$ cat src/rtl/billiard_pkg.sv
// Shared types and constants for the billiard table datapath.
package billiard_pkg;

    localparam int BALL_DIAMETER = 32;
    localparam int VEL_FRAC_BITS = 6;

    typedef logic signed [10:0] vel_t;
    typedef logic [16:0]        pos_fx_t;

    typedef enum logic [1:0] {
        IDLE,
        MOVING,
        UPD_POS,
        UPD_VEL
    } motion_state_t;

    // One friction step: move a velocity component 1 toward zero.
    function automatic vel_t friction_step(input vel_t v);
        if (v > vel_t'(0))
            return v - vel_t'(1);
        else if (v < vel_t'(0))
            return v + vel_t'(1);
        return v;
    endfunction

endpackage

$ cat src/rtl/ball_motion_axis_integrator.sv
// One axis of ball kinematics: fixed-point position with edge clamp, velocity with friction.
module axis_integrator
    import billiard_pkg::*;
#(
    parameter int MIN  = 24,
    parameter int MAX  = 616,
    parameter int INIT = 100
) (
    input  logic        clk,
    input  logic        resetN,
    input  logic        doPos,
    input  logic        doFric,
    input  logic        loadVel,
    input  vel_t        loadVal,
    output logic [10:0] posInt,
    output vel_t        vel
);

    localparam logic [10:0] MIN_I   = 11'(MIN);
    localparam logic [10:0] HI_I    = 11'(MAX - BALL_DIAMETER);
    localparam pos_fx_t     INIT_FX = {11'(INIT), {VEL_FRAC_BITS{1'b0}}};

    pos_fx_t     pos_q, pos_d;
    vel_t        vel_q, vel_d;
    logic [17:0] sum;
    logic [10:0] sum_int;

    // sum[17] set means the step went below zero, which counts as below MIN.
    always_comb begin
        sum     = {1'b0, pos_q} + {{7{vel_q[10]}}, vel_q};
        sum_int = sum[16:VEL_FRAC_BITS];
        pos_d   = pos_q;
        if (doPos) begin
            if (sum[17] || sum_int < MIN_I)
                pos_d = {MIN_I, {VEL_FRAC_BITS{1'b0}}};
            else if (sum_int > HI_I)
                pos_d = {HI_I, {VEL_FRAC_BITS{1'b0}}};
            else
                pos_d = sum[16:0];
        end

        vel_d = vel_q;
        if (doFric)
            vel_d = friction_step(vel_q);
        if (loadVel)
            vel_d = loadVal;
    end

    always_ff @(posedge clk or negedge resetN) begin
        if (!resetN) begin
            pos_q <= INIT_FX;
            vel_q <= '0;
        end else begin
            pos_q <= pos_d;
            vel_q <= vel_d;
        end
    end

    assign posInt = pos_q[16:VEL_FRAC_BITS];
    assign vel    = vel_q;

endmodule

$ cat src/rtl/ball_motion.sv
// Per-ball motion controller: launch/collision velocity loads and the per-frame update sequence.
module ball_motion
    import billiard_pkg::*;
#(
    parameter int          INIT_X          = 100,
    parameter int          INIT_Y          = 200,
    parameter int          X_MIN           = 24,
    parameter int          X_MAX           = 616,
    parameter int          Y_MIN           = 24,
    parameter int          Y_MAX           = 456,
    parameter int unsigned FRICTION_PERIOD = 4
) (
    input  logic        clk,
    input  logic        resetN,
    input  logic        startOfFrame,
    input  logic        launch,
    input  vel_t        launchVelX,
    input  vel_t        launchVelY,
    input  logic        collisionOccurred,
    input  vel_t        collVelX,
    input  vel_t        collVelY,
    output logic [10:0] topLeftX,
    output logic [10:0] topLeftY,
    output vel_t        velX,
    output vel_t        velY,
    output logic        moving
);

    localparam logic [15:0] FRIC_LAST = 16'(FRICTION_PERIOD - 1);

    motion_state_t state_q, state_d;
    logic [15:0]   fric_cnt_q, fric_cnt_d;
    logic          pend_q, pend_d;
    vel_t          pend_vx_q, pend_vx_d, pend_vy_q, pend_vy_d;
    logic          moving_q, moving_d;

    logic do_pos, do_fric, load_vel;
    vel_t load_vx, load_vy, next_vx, next_vy;
    vel_t vel_x, vel_y;

    always_comb begin
        state_d    = state_q;
        fric_cnt_d = fric_cnt_q;
        pend_d     = pend_q;
        pend_vx_d  = pend_vx_q;
        pend_vy_d  = pend_vy_q;
        do_pos     = 1'b0;
        do_fric    = 1'b0;
        load_vel   = 1'b0;
        load_vx    = collVelX;
        load_vy    = collVelY;
        next_vx    = '0;
        next_vy    = '0;

        case (state_q)
            IDLE: begin
                if (launch) begin
                    load_vel   = 1'b1;
                    load_vx    = launchVelX;
                    load_vy    = launchVelY;
                    fric_cnt_d = '0;
                    if (launchVelX != '0 || launchVelY != '0)
                        state_d = MOVING;
                end
            end
            MOVING: begin
                load_vel = collisionOccurred;
                if (startOfFrame)
                    state_d = UPD_POS;
            end
            UPD_POS: begin
                do_pos  = 1'b1;
                state_d = UPD_VEL;
                if (collisionOccurred) begin
                    pend_d    = 1'b1;
                    pend_vx_d = collVelX;
                    pend_vy_d = collVelY;
                end
            end
            UPD_VEL: begin
                do_fric    = (fric_cnt_q == FRIC_LAST);
                fric_cnt_d = do_fric ? '0 : fric_cnt_q + 16'd1;
                // A collision landing in this very cycle is newer than the pending one.
                if (collisionOccurred) begin
                    load_vel = 1'b1;
                end else if (pend_q) begin
                    load_vel = 1'b1;
                    load_vx  = pend_vx_q;
                    load_vy  = pend_vy_q;
                end
                pend_d  = 1'b0;
                next_vx = load_vel ? load_vx : (do_fric ? friction_step(vel_x) : vel_x);
                next_vy = load_vel ? load_vy : (do_fric ? friction_step(vel_y) : vel_y);
                state_d = (next_vx == '0 && next_vy == '0) ? IDLE : MOVING;
            end
            default: state_d = IDLE;
        endcase

        moving_d = (state_d != IDLE);
    end

    always_ff @(posedge clk or negedge resetN) begin
        if (!resetN) begin
            state_q    <= IDLE;
            fric_cnt_q <= '0;
            pend_q     <= 1'b0;
            pend_vx_q  <= '0;
            pend_vy_q  <= '0;
            moving_q   <= 1'b0;
        end else begin
            state_q    <= state_d;
            fric_cnt_q <= fric_cnt_d;
            pend_q     <= pend_d;
            pend_vx_q  <= pend_vx_d;
            pend_vy_q  <= pend_vy_d;
            moving_q   <= moving_d;
        end
    end

    axis_integrator #(.MIN(X_MIN), .MAX(X_MAX), .INIT(INIT_X)) u_axis_x (
        .clk     (clk),
        .resetN  (resetN),
        .doPos   (do_pos),
        .doFric  (do_fric),
        .loadVel (load_vel),
        .loadVal (load_vx),
        .posInt  (topLeftX),
        .vel     (vel_x)
    );

    axis_integrator #(.MIN(Y_MIN), .MAX(Y_MAX), .INIT(INIT_Y)) u_axis_y (
        .clk     (clk),
        .resetN  (resetN),
        .doPos   (do_pos),
        .doFric  (do_fric),
        .loadVel (load_vel),
        .loadVal (load_vy),
        .posInt  (topLeftY),
        .vel     (vel_y)
    );

    assign velX   = vel_x;
    assign velY   = vel_y;
    assign moving = moving_q;

endmodule

$ cat config.mk
export PLATFORM = ihp-sg13g2
export DESIGN_NAME = ball_motion
export DESIGN_NICKNAME = d
export VERILOG_FILES = /design/src/rtl/billiard_pkg.sv /design/src/rtl/ball_motion_axis_integrator.sv /design/src/rtl/ball_motion.sv
export SDC_FILE = /design/constraint.sdc
export NUM_CORES = 1
export LEC_CHECK = 0
export ABC_AREA = 1
export BUFFER_PORTS_ARGS = -buffer_cell sg13g2_buf_2
export CAP_MARGIN = 25
export CELL_PAD_IN_SITES_DETAIL_PLACEMENT = 0
export CELL_PAD_IN_SITES_GLOBAL_PLACEMENT = 1
export CORE_UTILIZATION = 35
export CTS_CLUSTER_DIAMETER = 30
export DETAILED_ROUTE_END_ITERATION = 12
export PLACE_DENSITY = 0.74
export SLEW_MARGIN = 20
export SYNTH_ARGS = -nofsm -noshare
export SYNTH_HDL_FRONTEND = slang
export SYNTH_SLANG_ARGS = --single-unit
$ cat constraint.sdc
create_clock -name clk -period 3.4 [get_ports clk]
set_input_delay 0.68 -clock clk [delete_from_list [all_inputs] [get_ports clk]]
set_output_delay 0.68 -clock clk [all_outputs]
set_load 0.02 [all_outputs]
-- Yosys cells after proc, flatten, opt, wreduce, memory -nomap -nowiden
Cells that the tools add are included.
- reduce and logical (&&, ||, !) cells: 20
- equality and inequality tests: 6
- $add $sub $neg: 7
- order comparisons: 8
- multiplexer cells: 57
- operators by type and width (cell ; number):
    two-way mux 11 bit ; 26
    two-way mux 17 bit ; 4
    one-hot mux 11 bit (2 select lines) ; 2
    adder 17 x 18 -> 18 bit ; 2
    two-way mux 16 bit ; 2
    one-hot mux 16 bit (2 select lines) ; 1
    adder 11 x 2 -> 11 bit (second input constant) ; 2
    > comparator 11 x 1 -> 1 bit (second input constant) ; 2
    zero test 11 bit ; 2
    less-than comparator 11 x 1 -> 1 bit (second input constant) ; 2
    less-than comparator 11 x 5 -> 1 bit (second input constant) ; 2
    nonzero test 11 bit ; 2
    subtractor 11 x 2 -> 11 bit (second input constant) ; 2
    adder 16 x 1 -> 16 bit (second input constant) ; 1
    == test 16 x 2 -> 1 bit (second input constant) ; 1
    two-way mux 1 bit ; 16
    nonzero test 2 bit ; 6
    > comparator 11 x 10 -> 1 bit (second input constant) ; 1
    > comparator 11 x 9 -> 1 bit (second input constant) ; 1
    AND reduction 2 bit ; 5
    one-hot mux 2 bit (4 select lines) ; 1
    two-way mux 2 bit ; 3
    == test 2 bit (second input constant) ; 2
    != test 2 bit (second input constant) ; 2
    other kinds (6) ; 8
- output and inout port bits: 45
- word-level logic and storage cells: 108
- input bits: 49
- register bits after elaboration: 98

-- Longest topological paths before layout
Gate-level depths: netlist of the first run.
- word-level depth: 13
- mapped depth: 27
- gate-level depth less buffers: 26

-- Hierarchy
Synthesis of the first run repeated with hierarchy kept, for this count alone.
- cells, all modules: 1289
- area, all modules: 14596.2 um^2
- by module, submodules not included (module ; cells each ; area an instance (um^2) ; times used):
    ball_motion ; 584 ; 6470.1 ; 1
    axis_integrator (u_axis_x) ; 355 ; 4076.7 ; 1
    axis_integrator (u_axis_y) ; 350 ; 4049.4 ; 1

-- Least setup slack after synthesis of the first run
Ideal clock, no wire load.
- path kind: flip-flop to flip-flop
- start point: register u_axis_x.vel_q[10], in the netlist u_axis_x.vel[10]
- end point: register moving_q, in the netlist moving
- library setup time: 127 ps
- arrival: 1863 ps
- setup slack: 1410 ps
- required time: 3273 ps
- buffers on the path: 2
- cell stages (with the launch flop): 26
- cell sequence: dfrbpq_1 buf_4 nor2_1 nand2_1 nor2_1 nand2_2 nand2_2 buf_4 xnor2_1 nor2_1 nand3_1 nand2_2 nand2_1 nand2_1 nand2_1 o21ai_1 xnor2_1 inv_1 nor2_1 nand3_1 nand2_1 nand2_1 nand2_1 nand2_1 nand2_1 nand3_1
- word-level cells in the longest chain between the ends: 13
- elaborated cells between the ends (all ways): 18
- ends and longest elaborated chain (what ; line ; RTL):
    from (decl) ; ball_motion_axis_integrator.sv:24 ; vel_t vel_q, vel_d;
    from (signal assigned) ; ball_motion_axis_integrator.sv:55 ; vel_q <= vel_d;
    less-than comparator 11 x 1 -> 1 bit ; billiard_pkg.sv:21 ; else if (v < vel_t'(0))
    two-way mux 1 bit ; billiard_pkg.sv:21 ;
    two-way mux 1 bit ; billiard_pkg.sv:19 ; if (v > vel_t'(0))
    two-way mux 1 bit ; ball_motion.sv:55 ; case (state_q)
    two-way mux 11 bit ; billiard_pkg.sv:23 ; return v;
    two-way mux 11 bit ; ball_motion.sv:55 ;
    two-way mux 11 bit (*) (2 in a row) ; ball_motion.sv:92 ; next_vx = load_vel ? load_vx : (do_fric ? friction_step(vel_x) : vel_x);
    zero test 11 bit (*) ; ball_motion.sv:94 ; state_d = (next_vx == '0 && next_vy == '0) ? IDLE : MOVING;
    logical AND 1 bit (*) ; ball_motion.sv:94 ;
    two-way mux 1 bit (*) ; ball_motion.sv:94 ;
    one-hot mux 2 bit (4 select lines) (*) ; ball_motion.sv:55 ;
    nonzero test 2 bit (*) ; ball_motion.sv:99 ; moving_d = (state_d != IDLE);
    via moving_d ; ball_motion.sv:35 ; logic moving_q, moving_d;
    to (signal assigned) ; ball_motion.sv:116 ; moving_q <= moving_d;
    to (decl) ; ball_motion.sv:35 ;
Mark *: on every way through the listed nets, which the timed path passes. The rest lies on a longest branch. The select of a mux whose other input is x is not followed.
A chain may end at the register's enable or synchronous reset.

-- Final worst setup path of the first run
- start point: register u_axis_x.vel_q[4], in the netlist u_axis_x.vel[4]
- end point: register moving_q, in the netlist moving
The elaborated chain is that of the path after synthesis.

==> results.ini, run 1 <==
[outcome]
outcome=complete, but fails checks
failing_checks=max-fanout violations

[placement]
detailedPlace.worstSlack_ns=0.786
place_inst=1216
port_buffer_count=90
place.gp.congestion=0.520
placed_area_um2=14100
dpl.hpwl_um=25100

[sta]
finalWorstSetupSlack_ns=0.755
max_clk_rate_mhz=378
slew_headroom=0.879
rsz_0062_raised_after_global_routing=false
setup-tns-final_ns=0
timing_hold_violations_final=0
layout_worst_path_cycle_share=0.778
maxSlewViolCount=0
tightestPinTransition_ns=0.303
setup_viol=0
max_fanout_violation_count=1
layout_min_cycle_time_ns=2.64
timing.clock.skew_ns=0.0262

[drt]
firstDrtPassIters=4
detailroute.via_count=7219
violation_count_after_the_first_detailed_route_iteration=297
finalWirelength_um=30600
drc_errors=0
wl_per_cell_um=24.8
routed_vias_inst=5.85
detail-route-antenna-nets=0

[logic_synthesis]
synth.top_cells.by_area=dfrbpq_1, nand2_1, nor2_1
synthDistinctLibCells=33
synth-compound-area-share=0.153
synth.mux.area_fraction=0
fraction_of_the_mapped_netlist_area_in_simple_logic_gates=0.344
synth.yosys.warnings=1
synth.cell_area_um2=13500
yosys.area_share.xor_xnor=0.0507
netlist.top_cell.by_area=dfrbpq_1
post_synthesis_sequential_area_ratio=0.346
postSynthCellCount=1130
synth_largest_type_area_fraction=0.346
yosys_register_bits=95
postSynthAreaPerCell_um2=11.9
synth_comb_area_leader=simple AND/OR/NAND/NOR gates

[critical_path]
cp_num_buf_inv=3
crit_path_max_incr_delay_ns=0.22
crit_path_max_fanout=7
crit_path_start_kind=flip-flop
minimum_setup_slack_among_reg_to_reg_paths_ns=0.76
cp_top_family=simple AND/OR/NAND/NOR gates
crit_type=reg2reg
cp-end-kind=flip-flop
critical_path.most_common_cell=nand2_1
cp.required_ns=3.59
crit_slowest_cell=buf_1
worst_ep_arrival_time_ns=2.83

[cells_and_area]
fin_area_um2=14800
area_grow_syn2layout_pct=10.3
n_fill_cell=2532
final_core_utilization=0.393
fraction_of_layout_cells_with_a_size_suffix_above_1=0.130
design.final.nets=1284
mostFrequentLayoutCells=nand2_1, nor2_1, inv_1
diodes=0
final_common_cell=nand2_1
finished_layout_cells=1234

[grt]
grt.overflow.total=0
global_route.usage.total=0.0767
number_of_antenna_violations_at_the_first_check_in_global_routing=0
grt_first_pass_wirelength_um=48200
grt_start_max_net_pins=17
via_count_of_the_first_global_routing_pass=7508

[floorplanning]
ios=94
design.die.area_um2=53400
fp.dieH_um=231
effective_utilization_at_floorplan=0.356
floorplan.die.width_um=231
floorplan.rows=51
num_tap_cells=0
fp.coreArea_um2=37800

[power]
power_per_cell_area_nw_per_um2=495
leakage_uw=1.48
vdd.ir_drop.worst_uv=14500

[min_path]
min_path_type=reg2reg

[clock_tree]
clockRootBuffer=buf_8
ctsResizeCount=0
clkTransAtPathRegs_ns=0.03
postCtsHoldBufs=0
cts.path.max_buffers=2
cts.sink_count=95
htree_num_levels=4
cts_buffers=17
postCtsSetupBuffers=0
clock_tree_from_tritoncts=done
worstSkewPairLatency_ns=0.32

[job]
timing.max_cap.violations=0

==> final cells by class <==
| type | instances | area, µm² | share of cell area |
|---|---|---|---|
| Timing Repair Buffer | 152 | 1270 | 0.0856 |
| Clock inverter | 1 | 5.44 | 0.000367 |
| Clock buffer | 17 | 749 | 0.0505 |
| Sequential cell | 95 | 4650 | 0.314 |
| Tie cell | 3 | 21.8 | 0.00147 |
| Multi-Input combinational cell | 828 | 7370 | 0.497 |
| Inverter | 138 | 767 | 0.0517 |
==> Yosys cell counts (all sizes together) <==
master and count:
nor2b 26, a21o 4, nand4 14, and2 4, xor2 19, nor4 10, inv 138, nor3 11
nand2 265, a21oi 80, nand3b 2, buf 66, o21ai 97, a221oi 15, nor2 147, nand3 72
xnor2 28, dlygate4sd2 2, dfrbpq 95, nand2b 19, a22oi 13, and3 2, tielo 1
==> state kept, by name (all words and copies together) (netlist names) <==
signal,flops
state_q,2
u_axis_x.pos_q,16
u_axis_x.vel,11
u_axis_y.pos_q,15
pend_vy_q,11
pend_vx_q,11
u_axis_y.vel,11
pend_q,1
fric_cnt_q,16
moving,1
==> worst paths after layout <==
path,cells after the start,endpoint,from
setup / recovery,26,moving,u_axis_x.vel[4]
hold / removal,1,fric_cnt_q[15],fric_cnt_q[15]
setup reg to reg,26,moving,u_axis_x.vel[4]
hold reg to reg,1,fric_cnt_q[15],fric_cnt_q[15]
max in group asynchronous,4,u_axis_y.pos_q[1],resetN
min in group asynchronous,1,pend_vx_q[6],resetN
==> worst register-to-register path: cells and delay by family, from the launching register on <==
kind	cells	stage delay [ns]
AND/OR/NAND/NOR	22	1.69
XOR/XNOR	1	0.20
flip-flops	1	0.21
buffers and inverters	3	0.41
==> metal layers <==
metal   wire length (µm)  global-route usage  part of all wire
Metal2             15700               0.184              0.51
Metal3             14200               0.128              0.46
Metal4               772            0.000568             0.025
Metal5                 0                   0                 0
==> cell families (layout without fill, tap and decap cells) <==
group | count (synthesis) | count (layout)
AOI/OAI and AO/OA | 209 | 209
xor gates and xnor gates | 47 | 47
buffers and inverters | 206 | 308
DFF | 95 | 95
other | 1 | 3
and+or+nand+nor | 572 | 572
==> where the power goes <==
part / internal, µW / switching (µW)
sequential: 2180 / 259
clock: 706 / 346
combinational: 1340 / 2510
total: 4230 / 3110
==> metrics by stage <==
| step | hold slack [ns] | total power, µW |
|---|---|---|
| after floorplan | 0.260 | 5400 |
| after detailed placement | 0.282 | 6300 |
| after global routing | 0.302 | 7950 |
| after global placement | 0.281 | 6300 |
| after CTS | 0.292 | 7390 |
| final | 0.289 | 7340 |
Power figures use the tool's default switching activity.
==> inputs of run 2 (changes only) <==
--- a/config.mk
+++ b/config.mk
@@ -5,7 +5,7 @@
 export SDC_FILE = /design/constraint.sdc
 export NUM_CORES = 1
 export LEC_CHECK = 0
-export ABC_AREA = 1
+export ABC_AREA = 0
 export BUFFER_PORTS_ARGS = -buffer_cell sg13g2_buf_2
 export CAP_MARGIN = 25
 export CELL_PAD_IN_SITES_DETAIL_PLACEMENT = 0
@@ -13,7 +13,7 @@
 export CORE_UTILIZATION = 35
 export CTS_CLUSTER_DIAMETER = 30
 export DETAILED_ROUTE_END_ITERATION = 12
-export PLACE_DENSITY = 0.74
+export PLACE_DENSITY = 0.72
 export SLEW_MARGIN = 20
 export SYNTH_ARGS = -nofsm -noshare
 export SYNTH_HDL_FRONTEND = slang
==> constraint.sdc (replaced) <==
create_clock -name clk -period 2.7 [get_ports clk]
set_input_delay 0.54 -clock clk [delete_from_list [all_inputs] [get_ports clk]]
set_output_delay 0.54 -clock clk [all_outputs]
set_load 0.02 [all_outputs]
==> run 2 against run 1 <==
  * The flow still finishes with violations (max-fanout violations)
  * Largest power group unchanged
  * Core utilization shrank 1.5 points
  * Power increased by 25%
  * Combinational power grew 24%
  * Final cell count up 3.6%
  * First-iteration DRC count rose by 74%
  * Die area increased by 15%
  * Design area up 12%
  * Global-route usage grew 0.22 points
  * Maximum frequency up 8.8%
==> results.ini, run 2 <==
[critical_path]
crit_path_max_fanout=8  ; +1
crit_path_start_kind=flip-flop
worst_ep_arrival_time_ns=2.62  ; -0.21 ns
cp.required_ns=2.88  ; -0.71 ns
cp-end-kind=flip-flop
crit_type=reg2reg

[cells_and_area]
diodes=0  ; unchanged
top_regs=fric_cnt_q x16, u_axis_x.pos_q x16, u_axis_y.pos_q x15
final_common_cell=buf_1
fin_area_um2=16700  ; +12%
area_grow_syn2layout_pct=5.20
n_fill_cell=2943  ; +16%
fraction_of_layout_cells_with_a_size_suffix_above_1=0.112  ; -0.0178
mostFrequentLayoutCells=buf_1, nand2_1, nor2_1
design.final.nets=1328  ; +3.4%

[logic_synthesis]
synth.top_cells.by_area=dfrbpq_1, o21ai_1, nand2_1
synth.mux.area_fraction=0.0427  ; +0.0427
postSynthAreaPerCell_um2=13.3  ; +12%
yosys_register_bits=95  ; unchanged
post_synthesis_sequential_area_ratio=0.293  ; -0.0524
synth.top_cells.by_count=nand2_1, nor2_1, dfrbpq_1
netlist.top_cell.by_area=dfrbpq_1
synth_comb_area_leader=simple AND/OR/NAND/NOR gates
synth-compound-area-share=0.185  ; +0.0321
synth.cell_area_um2=15900  ; +18%
synthDistinctLibCells=43  ; +30%
post-synth-top-count-cell=nand2_1
postSynthCellCount=1192  ; +5.5%
yosys.area_share.xor_xnor=0.0540  ; +0.00330
synth_largest_type_area_fraction=0.293  ; -0.0524
most_common_flop_cell_mapped_by_yosys=dfrbpq_1
synth.yosys.warnings=1  ; unchanged
fraction_of_the_mapped_netlist_area_in_simple_logic_gates=0.303  ; -0.0409

[grt]
via_count_of_the_first_global_routing_pass=8610  ; +15%
number_of_antenna_violations_at_the_first_check_in_global_routing=0  ; unchanged
grt.overflow.total=0  ; unchanged
global_route.usage.total=0.0789  ; +0.00220
grt_start_max_net_pins=17  ; unchanged
grt_first_pass_wirelength_um=57200  ; +19%

[power]
leakage_uw=1.77  ; +20%
vdd.ir_drop.worst_uv=12800  ; -12%
power_per_cell_area_nw_per_um2=552  ; +12%

[outcome]
failing_checks=max-fanout violations
outcome=complete, but fails checks

[placement]
port_buffer_count=90  ; unchanged
dpl.hpwl_um=29800  ; +19%
placed_area_um2=15900  ; +13%
place.gp.congestion=0.550  ; +5.9%

[sta]
timing_hold_violations_final=0  ; unchanged
layout_min_cycle_time_ns=2.43  ; -0.213 ns
timing.clock.skew_ns=0.00344  ; -0.0228 ns
setup-tns-final_ns=0  ; unchanged
rsz_0062_raised_after_global_routing=false
maxSlewViolCount=0  ; unchanged
max_clk_rate_mhz=411  ; +8.8%
slew_headroom=0.838  ; -0.0413
max_fanout_violation_count=1  ; unchanged
tightestPinTransition_ns=0.407  ; +0.104 ns
setup_viol=0  ; unchanged
layout_worst_path_cycle_share=0.901  ; +0.123

[drt]
routed_vias_inst=6.72  ; +15%
violation_count_after_the_first_detailed_route_iteration=517  ; +74%
detail-route-antenna-nets=0  ; unchanged
drc_errors=0  ; unchanged
detailroute.via_count=8592  ; +19%
finalWirelength_um=37000  ; +21%
wl_per_cell_um=29.0  ; +17%
firstDrtPassIters=5  ; +1

[floorplanning]
design.die.area_um2=61500  ; +15%
floorplan.rows=55  ; +7.8%
fp.dieH_um=248  ; +7.3%
ios=94  ; unchanged
fp.coreArea_um2=44100  ; +17%
effective_utilization_at_floorplan=0.360  ; +0.00315
num_tap_cells=0  ; unchanged
floorplan.die.width_um=248  ; +7.3%

[min_path]
min_path_type=reg2reg

[clock_tree]
ctsResizeCount=0  ; unchanged
postCtsSetupBuffers=0  ; unchanged
worstSkewPairLatency_ns=0.30  ; -0.02 ns
cts.path.max_buffers=2  ; unchanged
htree_num_levels=4  ; unchanged
clock_tree_from_tritoncts=done
cts.sink_count=95  ; unchanged
clockRootBuffer=buf_8
clkTransAtPathRegs_ns=0.03  ; about the same
postCtsHoldBufs=0  ; unchanged
cts_buffers=17  ; unchanged

[job]
timing.max_cap.violations=0  ; unchanged

## run 2: cell types whose count changed after synthesis, moves of 30 or more
cell / delta
a22oi_1: +33
inv_1: -78
a21o_1: +30
mux2_1: +34
buf_1: +35
nor2_1: -40
and2_1: +35
nand2_1: -127
## run 2: cell type report
cell class / count / area [µm²] / share of cell area
Multi-Input combinational cell: 900 / 9280 / 0.556
Sequential cell: 95 / 4650 / 0.279
Timing Repair Buffer: 207 / 1670 / 0.100
Clock buffer: 17 / 749 / 0.0449
Inverter: 55 / 303 / 0.0182
Tie cell: 3 / 21.8 / 0.00130
Clock inverter: 1 / 5.44 / 0.000326
## run 2: per-layer routing
metal,vias up,GRT usage,wire length [µm]
Metal2,4017,0.180,18000
Metal1,4393,-,-
Metal5,-,0,3
Metal3,180,0.138,18200
Metal4,2,0.000637,836
## run 2: worst max-delay path, stage by stage, from the launching register on
cell and delay (ns):
dfrbpq_1 0.23, a22oi_1 0.11, nand4_1 0.23, and4_2 0.20, or4_2 0.33, mux2_2 0.20, a22oi_1 0.06, a221oi_1 0.20
a22oi_1 0.11, buf_1 0.16, buf_1 0.18, nor4_1 0.19, or3_1 0.11
## run 2: final timing paths
path / start / end / slack [ns] / depth (start not counted)
min in group asynchronous: resetN / u_axis_y.vel[6] / 0.47 / 1
setup reg to reg: u_axis_x.pos_q[1] / u_axis_x.pos_q[2] / 0.27 / 12
setup / recovery: u_axis_x.pos_q[1] / u_axis_x.pos_q[2] / 0.27 / 12
hold reg to reg: fric_cnt_q[14] / fric_cnt_q[14] / 0.31 / 1
hold / removal: fric_cnt_q[14] / fric_cnt_q[14] / 0.31 / 1
max in group asynchronous: resetN / fric_cnt_q[8] / 1.52 / 4
## run 2: logic make-up after synthesis
kind of cell,count (synthesis)
compound gates,286
other cells,1
xor+xnor,59
simple gates,518
buf+inv,196
mux,37
flops,95
## run 2: through the flow
stage / instances / setup WS (ns) / utilization / hold WS, ns / total power, µW
global route: 1278 / 0.0410 / 0.378 / 0.334 / 9880
global placement: 1260 / 0.300 / 0.361 / 0.305 / 7810
CTS: 1278 / 0.283 / 0.378 / 0.316 / 9230
finish: 1278 / 0.268 / 0.378 / 0.309 / 9210
floorplan: 1194 / 0.582 / - / 0.283 / 7030
detailed placement: 1260 / 0.281 / 0.361 / 0.307 / 7850
## run 2: where the power goes
group	switching, µW	total (µW)	internal [µW]
Sequential	418	3080	2660
Clock	462	1350	888
Combinational	2870	4780	1900
==> inputs of run 3 (changes only) <==
--- a/config.mk
+++ b/config.mk
@@ -5,15 +5,17 @@
 export SDC_FILE = /design/constraint.sdc
 export NUM_CORES = 1
 export LEC_CHECK = 0
-export ABC_AREA = 0
+export ABC_AREA = 1
 export BUFFER_PORTS_ARGS = -buffer_cell sg13g2_buf_2
 export CAP_MARGIN = 25
 export CELL_PAD_IN_SITES_DETAIL_PLACEMENT = 0
 export CELL_PAD_IN_SITES_GLOBAL_PLACEMENT = 1
 export CORE_UTILIZATION = 35
+export CTS_BUF_LIST = sg13g2_buf_4 sg13g2_buf_8
 export CTS_CLUSTER_DIAMETER = 30
 export DETAILED_ROUTE_END_ITERATION = 12
-export PLACE_DENSITY = 0.72
+export PLACE_DENSITY = 0.74
+export SETUP_SLACK_MARGIN = 0.15
 export SLEW_MARGIN = 20
 export SYNTH_ARGS = -nofsm -noshare
 export SYNTH_HDL_FRONTEND = slang
==> run 3 against run 2 <==
  * The flow still finishes with violations (max-fanout violations)
  * Critical path depth increased by 14
  * Design area decreased by 12%
  * Via count decreased by 15%
  * Clock power decreased by 38%
  * Maximum frequency increased by 5.4%
  * Routed wire length decreased by 17%
  * Largest cell class unchanged
  * Highest routed layer unchanged
==> results.ini, run 3 (same netlist as run 1, synthesis figures left out) <==
[drt]
finalWirelength_um=30800  ; -17%
violation_count_after_the_first_detailed_route_iteration=376  ; -27%
wl_per_cell_um=24.5  ; -15%
detail_route.wirelength.metal2_um=15700  ; -13%
wl_metal4_um=499  ; -40%
firstDrtPassIters=4  ; -1
highest_layer=Metal5
detail-route-antenna-nets=0  ; unchanged
drc_errors=0  ; unchanged
routed_vias_inst=5.84  ; -13%
metal3WireLength_um=14600  ; -20%
detailroute.via_count=7321  ; -15%

[floorplanning]
ios=94  ; unchanged
fp.coreArea_um2=37800  ; -14%
floorplan.die.width_um=231  ; -6.8%
design.die.area_um2=53400  ; -13%
effective_utilization_at_floorplan=0.356  ; -0.00315
fp.dieH_um=231  ; -6.8%
floorplan.rows=51  ; -7.3%
num_tap_cells=0  ; unchanged

[sta]
tightestPinTransition_ns=0.299  ; -0.108 ns
max_clk_rate_mhz=433  ; +5.4%
rsz_0062_raised_after_global_routing=true
maxSlewViolCount=0  ; unchanged
setup-tns-final_ns=0  ; unchanged
slew_headroom=0.881  ; +0.0431
layout_worst_path_cycle_share=0.855  ; -0.0462
timing_hold_violations_final=0  ; unchanged
layout_min_cycle_time_ns=2.31  ; -0.125 ns
max_fanout_violation_count=1  ; unchanged
setup_viol=0  ; unchanged
timing.clock.skew_ns=0.00543  ; +0.00199 ns

[clock_tree]
htree_num_levels=4  ; unchanged
clock_tree_from_tritoncts=done
cts.path.max_buffers=2  ; unchanged
cts.sink_count=95  ; unchanged
clkTransAtPathRegs_ns=0.03  ; about the same
worstSkewPairLatency_ns=0.24  ; -0.06 ns
cts_buffers=17  ; unchanged
postCtsHoldBufs=0  ; unchanged
clockRootBuffer=buf_8

[grt]
via_count_of_the_first_global_routing_pass=7469  ; -13%
number_of_antenna_violations_at_the_first_check_in_global_routing=0  ; unchanged
grt_first_pass_wirelength_um=47500  ; -17%
global_route.usage.total=0.0757  ; -0.00315
grt_start_max_net_pins=17  ; unchanged
grt.overflow.total=0  ; unchanged

[min_path]
worst_hold_path.num_cells=1  ; unchanged
holdCritStartpoint=fric_cnt_q[15]
min_path_type=reg2reg
min_delay_worst_endpoint=fric_cnt_q[15]

[placement]
place.gp.congestion=0.529  ; -3.8%
dpl.hpwl_um=25100  ; -16%
port_buffer_count=90  ; unchanged
place_inst=1222  ; -3.0%

[power]
power_per_cell_area_nw_per_um2=608  ; +10%
leakage_uw=1.48  ; -16%
vdd.ir_drop.worst_uv=7970  ; -38%

[critical_path]
reg2reg_to=moving
crit_slowest_cell=dfrbpq_1
minimum_setup_slack_among_reg_to_reg_paths_ns=0.39  ; +0.12 ns
crit_path_max_incr_delay_ns=0.23  ; -0.10 ns
worst_ep_arrival_time_ns=2.42  ; -0.20 ns
cp-end-kind=flip-flop
r2r.worst_path.cells=26  ; +14
r2r_start=u_axis_y.vel[2]
crit_type=reg2reg
critical_path.most_common_cell=nand2_1
cp.required_ns=2.81  ; -0.07 ns
crit_path_max_fanout=8  ; unchanged
crit_path_start_kind=flip-flop

[cells_and_area]
fraction_of_layout_cells_with_a_size_suffix_above_1=0.140  ; +0.0286
area_grow_syn2layout_pct=9.09
n_fill_cell=2569  ; -13%
top_regs=fric_cnt_q x16, u_axis_x.pos_q x16, u_axis_y.pos_q x15
design.final.nets=1303  ; -1.9%
finished_layout_cells=1253  ; -2.0%
final_common_cell=nand2_1
diodes=0  ; unchanged
mostFrequentLayoutCells=nand2_1, nor2_1, inv_1

[outcome]
outcome=complete, but fails checks
failing_checks=max-fanout violations

[job]
timing.max_cap.violations=0  ; unchanged

==> run 3: cell types whose count changed in the layout (fill, tap and decap cells not counted), sizes merged, moves of 28 or more <==
cell | previous run | this run
a21o | 35 | 4
a22oi | 46 | 13
and2 | 39 | 4
buf | 224 | 188
inv | 56 | 139
mux2 | 37 | 0
nand2 | 112 | 265
nor2 | 102 | 147
nor3 | 39 | 11
nor4 | 41 | 10
==> run 3: worst max-delay path, delay by kind of cell, from the launching register on <==
| family | cells | cell delay [ns] |
|---|---|---|
| xor+xnor | 1 | 0.09 |
| simple gates | 23 | 1.61 |
| flops | 1 | 0.23 |
| buf+inv | 2 | 0.27 |
==> run 3: worst max path at each step <==
stage / endpoint / depth (start not counted) / start
2_1_floorplan: moving / 25 / u_axis_x.vel[10]
3_3_place_gp: moving / 25 / u_axis_y.vel[2]
3_5_place_dp: moving / 25 / u_axis_y.vel[3]
4_1_cts: moving / 25 / u_axis_y.vel[3]
5_1_grt: u_axis_y.pos_q[1] / 22 / u_axis_y.vel[1]
6_report: moving / 26 / u_axis_y.vel[2]
==> run 3: area by class of cell <==
class,count,area (µm²),share of cell area
inverter,138,767,0.0523
sequential,95,4660,0.317
timing repair buffer,171,1430,0.0975
clock buffer,17,401,0.0273
multi-input combinational,828,7400,0.504
clock inverter,1,5.44,0.000371
tie,3,21.8,0.00148
==> run 3: metrics by stage <==
step / utilization / total power [µW] / worst slack [ns] / hold WS [ns] / cell area, µm²
after CTS: 0.385 / 8800 / 0.184 / 0.285 / 14500
after global placement: 0.374 / 7920 / 0.232 / 0.274 / 14100
after detailed placement: 0.374 / 7930 / 0.214 / 0.275 / 14100
after global routing: 0.389 / 9660 / 0.117 / 0.309 / 14700
after floorplan: - / 6790 / 0.710 / 0.260 / 13500
final: 0.389 / 8920 / 0.393 / 0.287 / 14700
==> run 3: what timing repair did <==
item	CTS	global route
setup endpoints to repair	0	16
setup buffers	0	13
resized for setup	0	13
==> run 3: per-layer routing <==
layer   track usage  vias up
Metal2        0.174     3275
Metal3        0.132      108
Metal1            -     3936
Metal5            0        -
Metal4            0        2
==> run 3: power by group <==
| part | internal (µW) | switching, µW | total [µW] |
|---|---|---|---|
| Combinational | 1820 | 3210 | 5030 |
| Clock | 460 | 372 | 834 |
| Sequential | 2750 | 310 | 3060 |
| Total | 5030 | 3890 | 8920 |
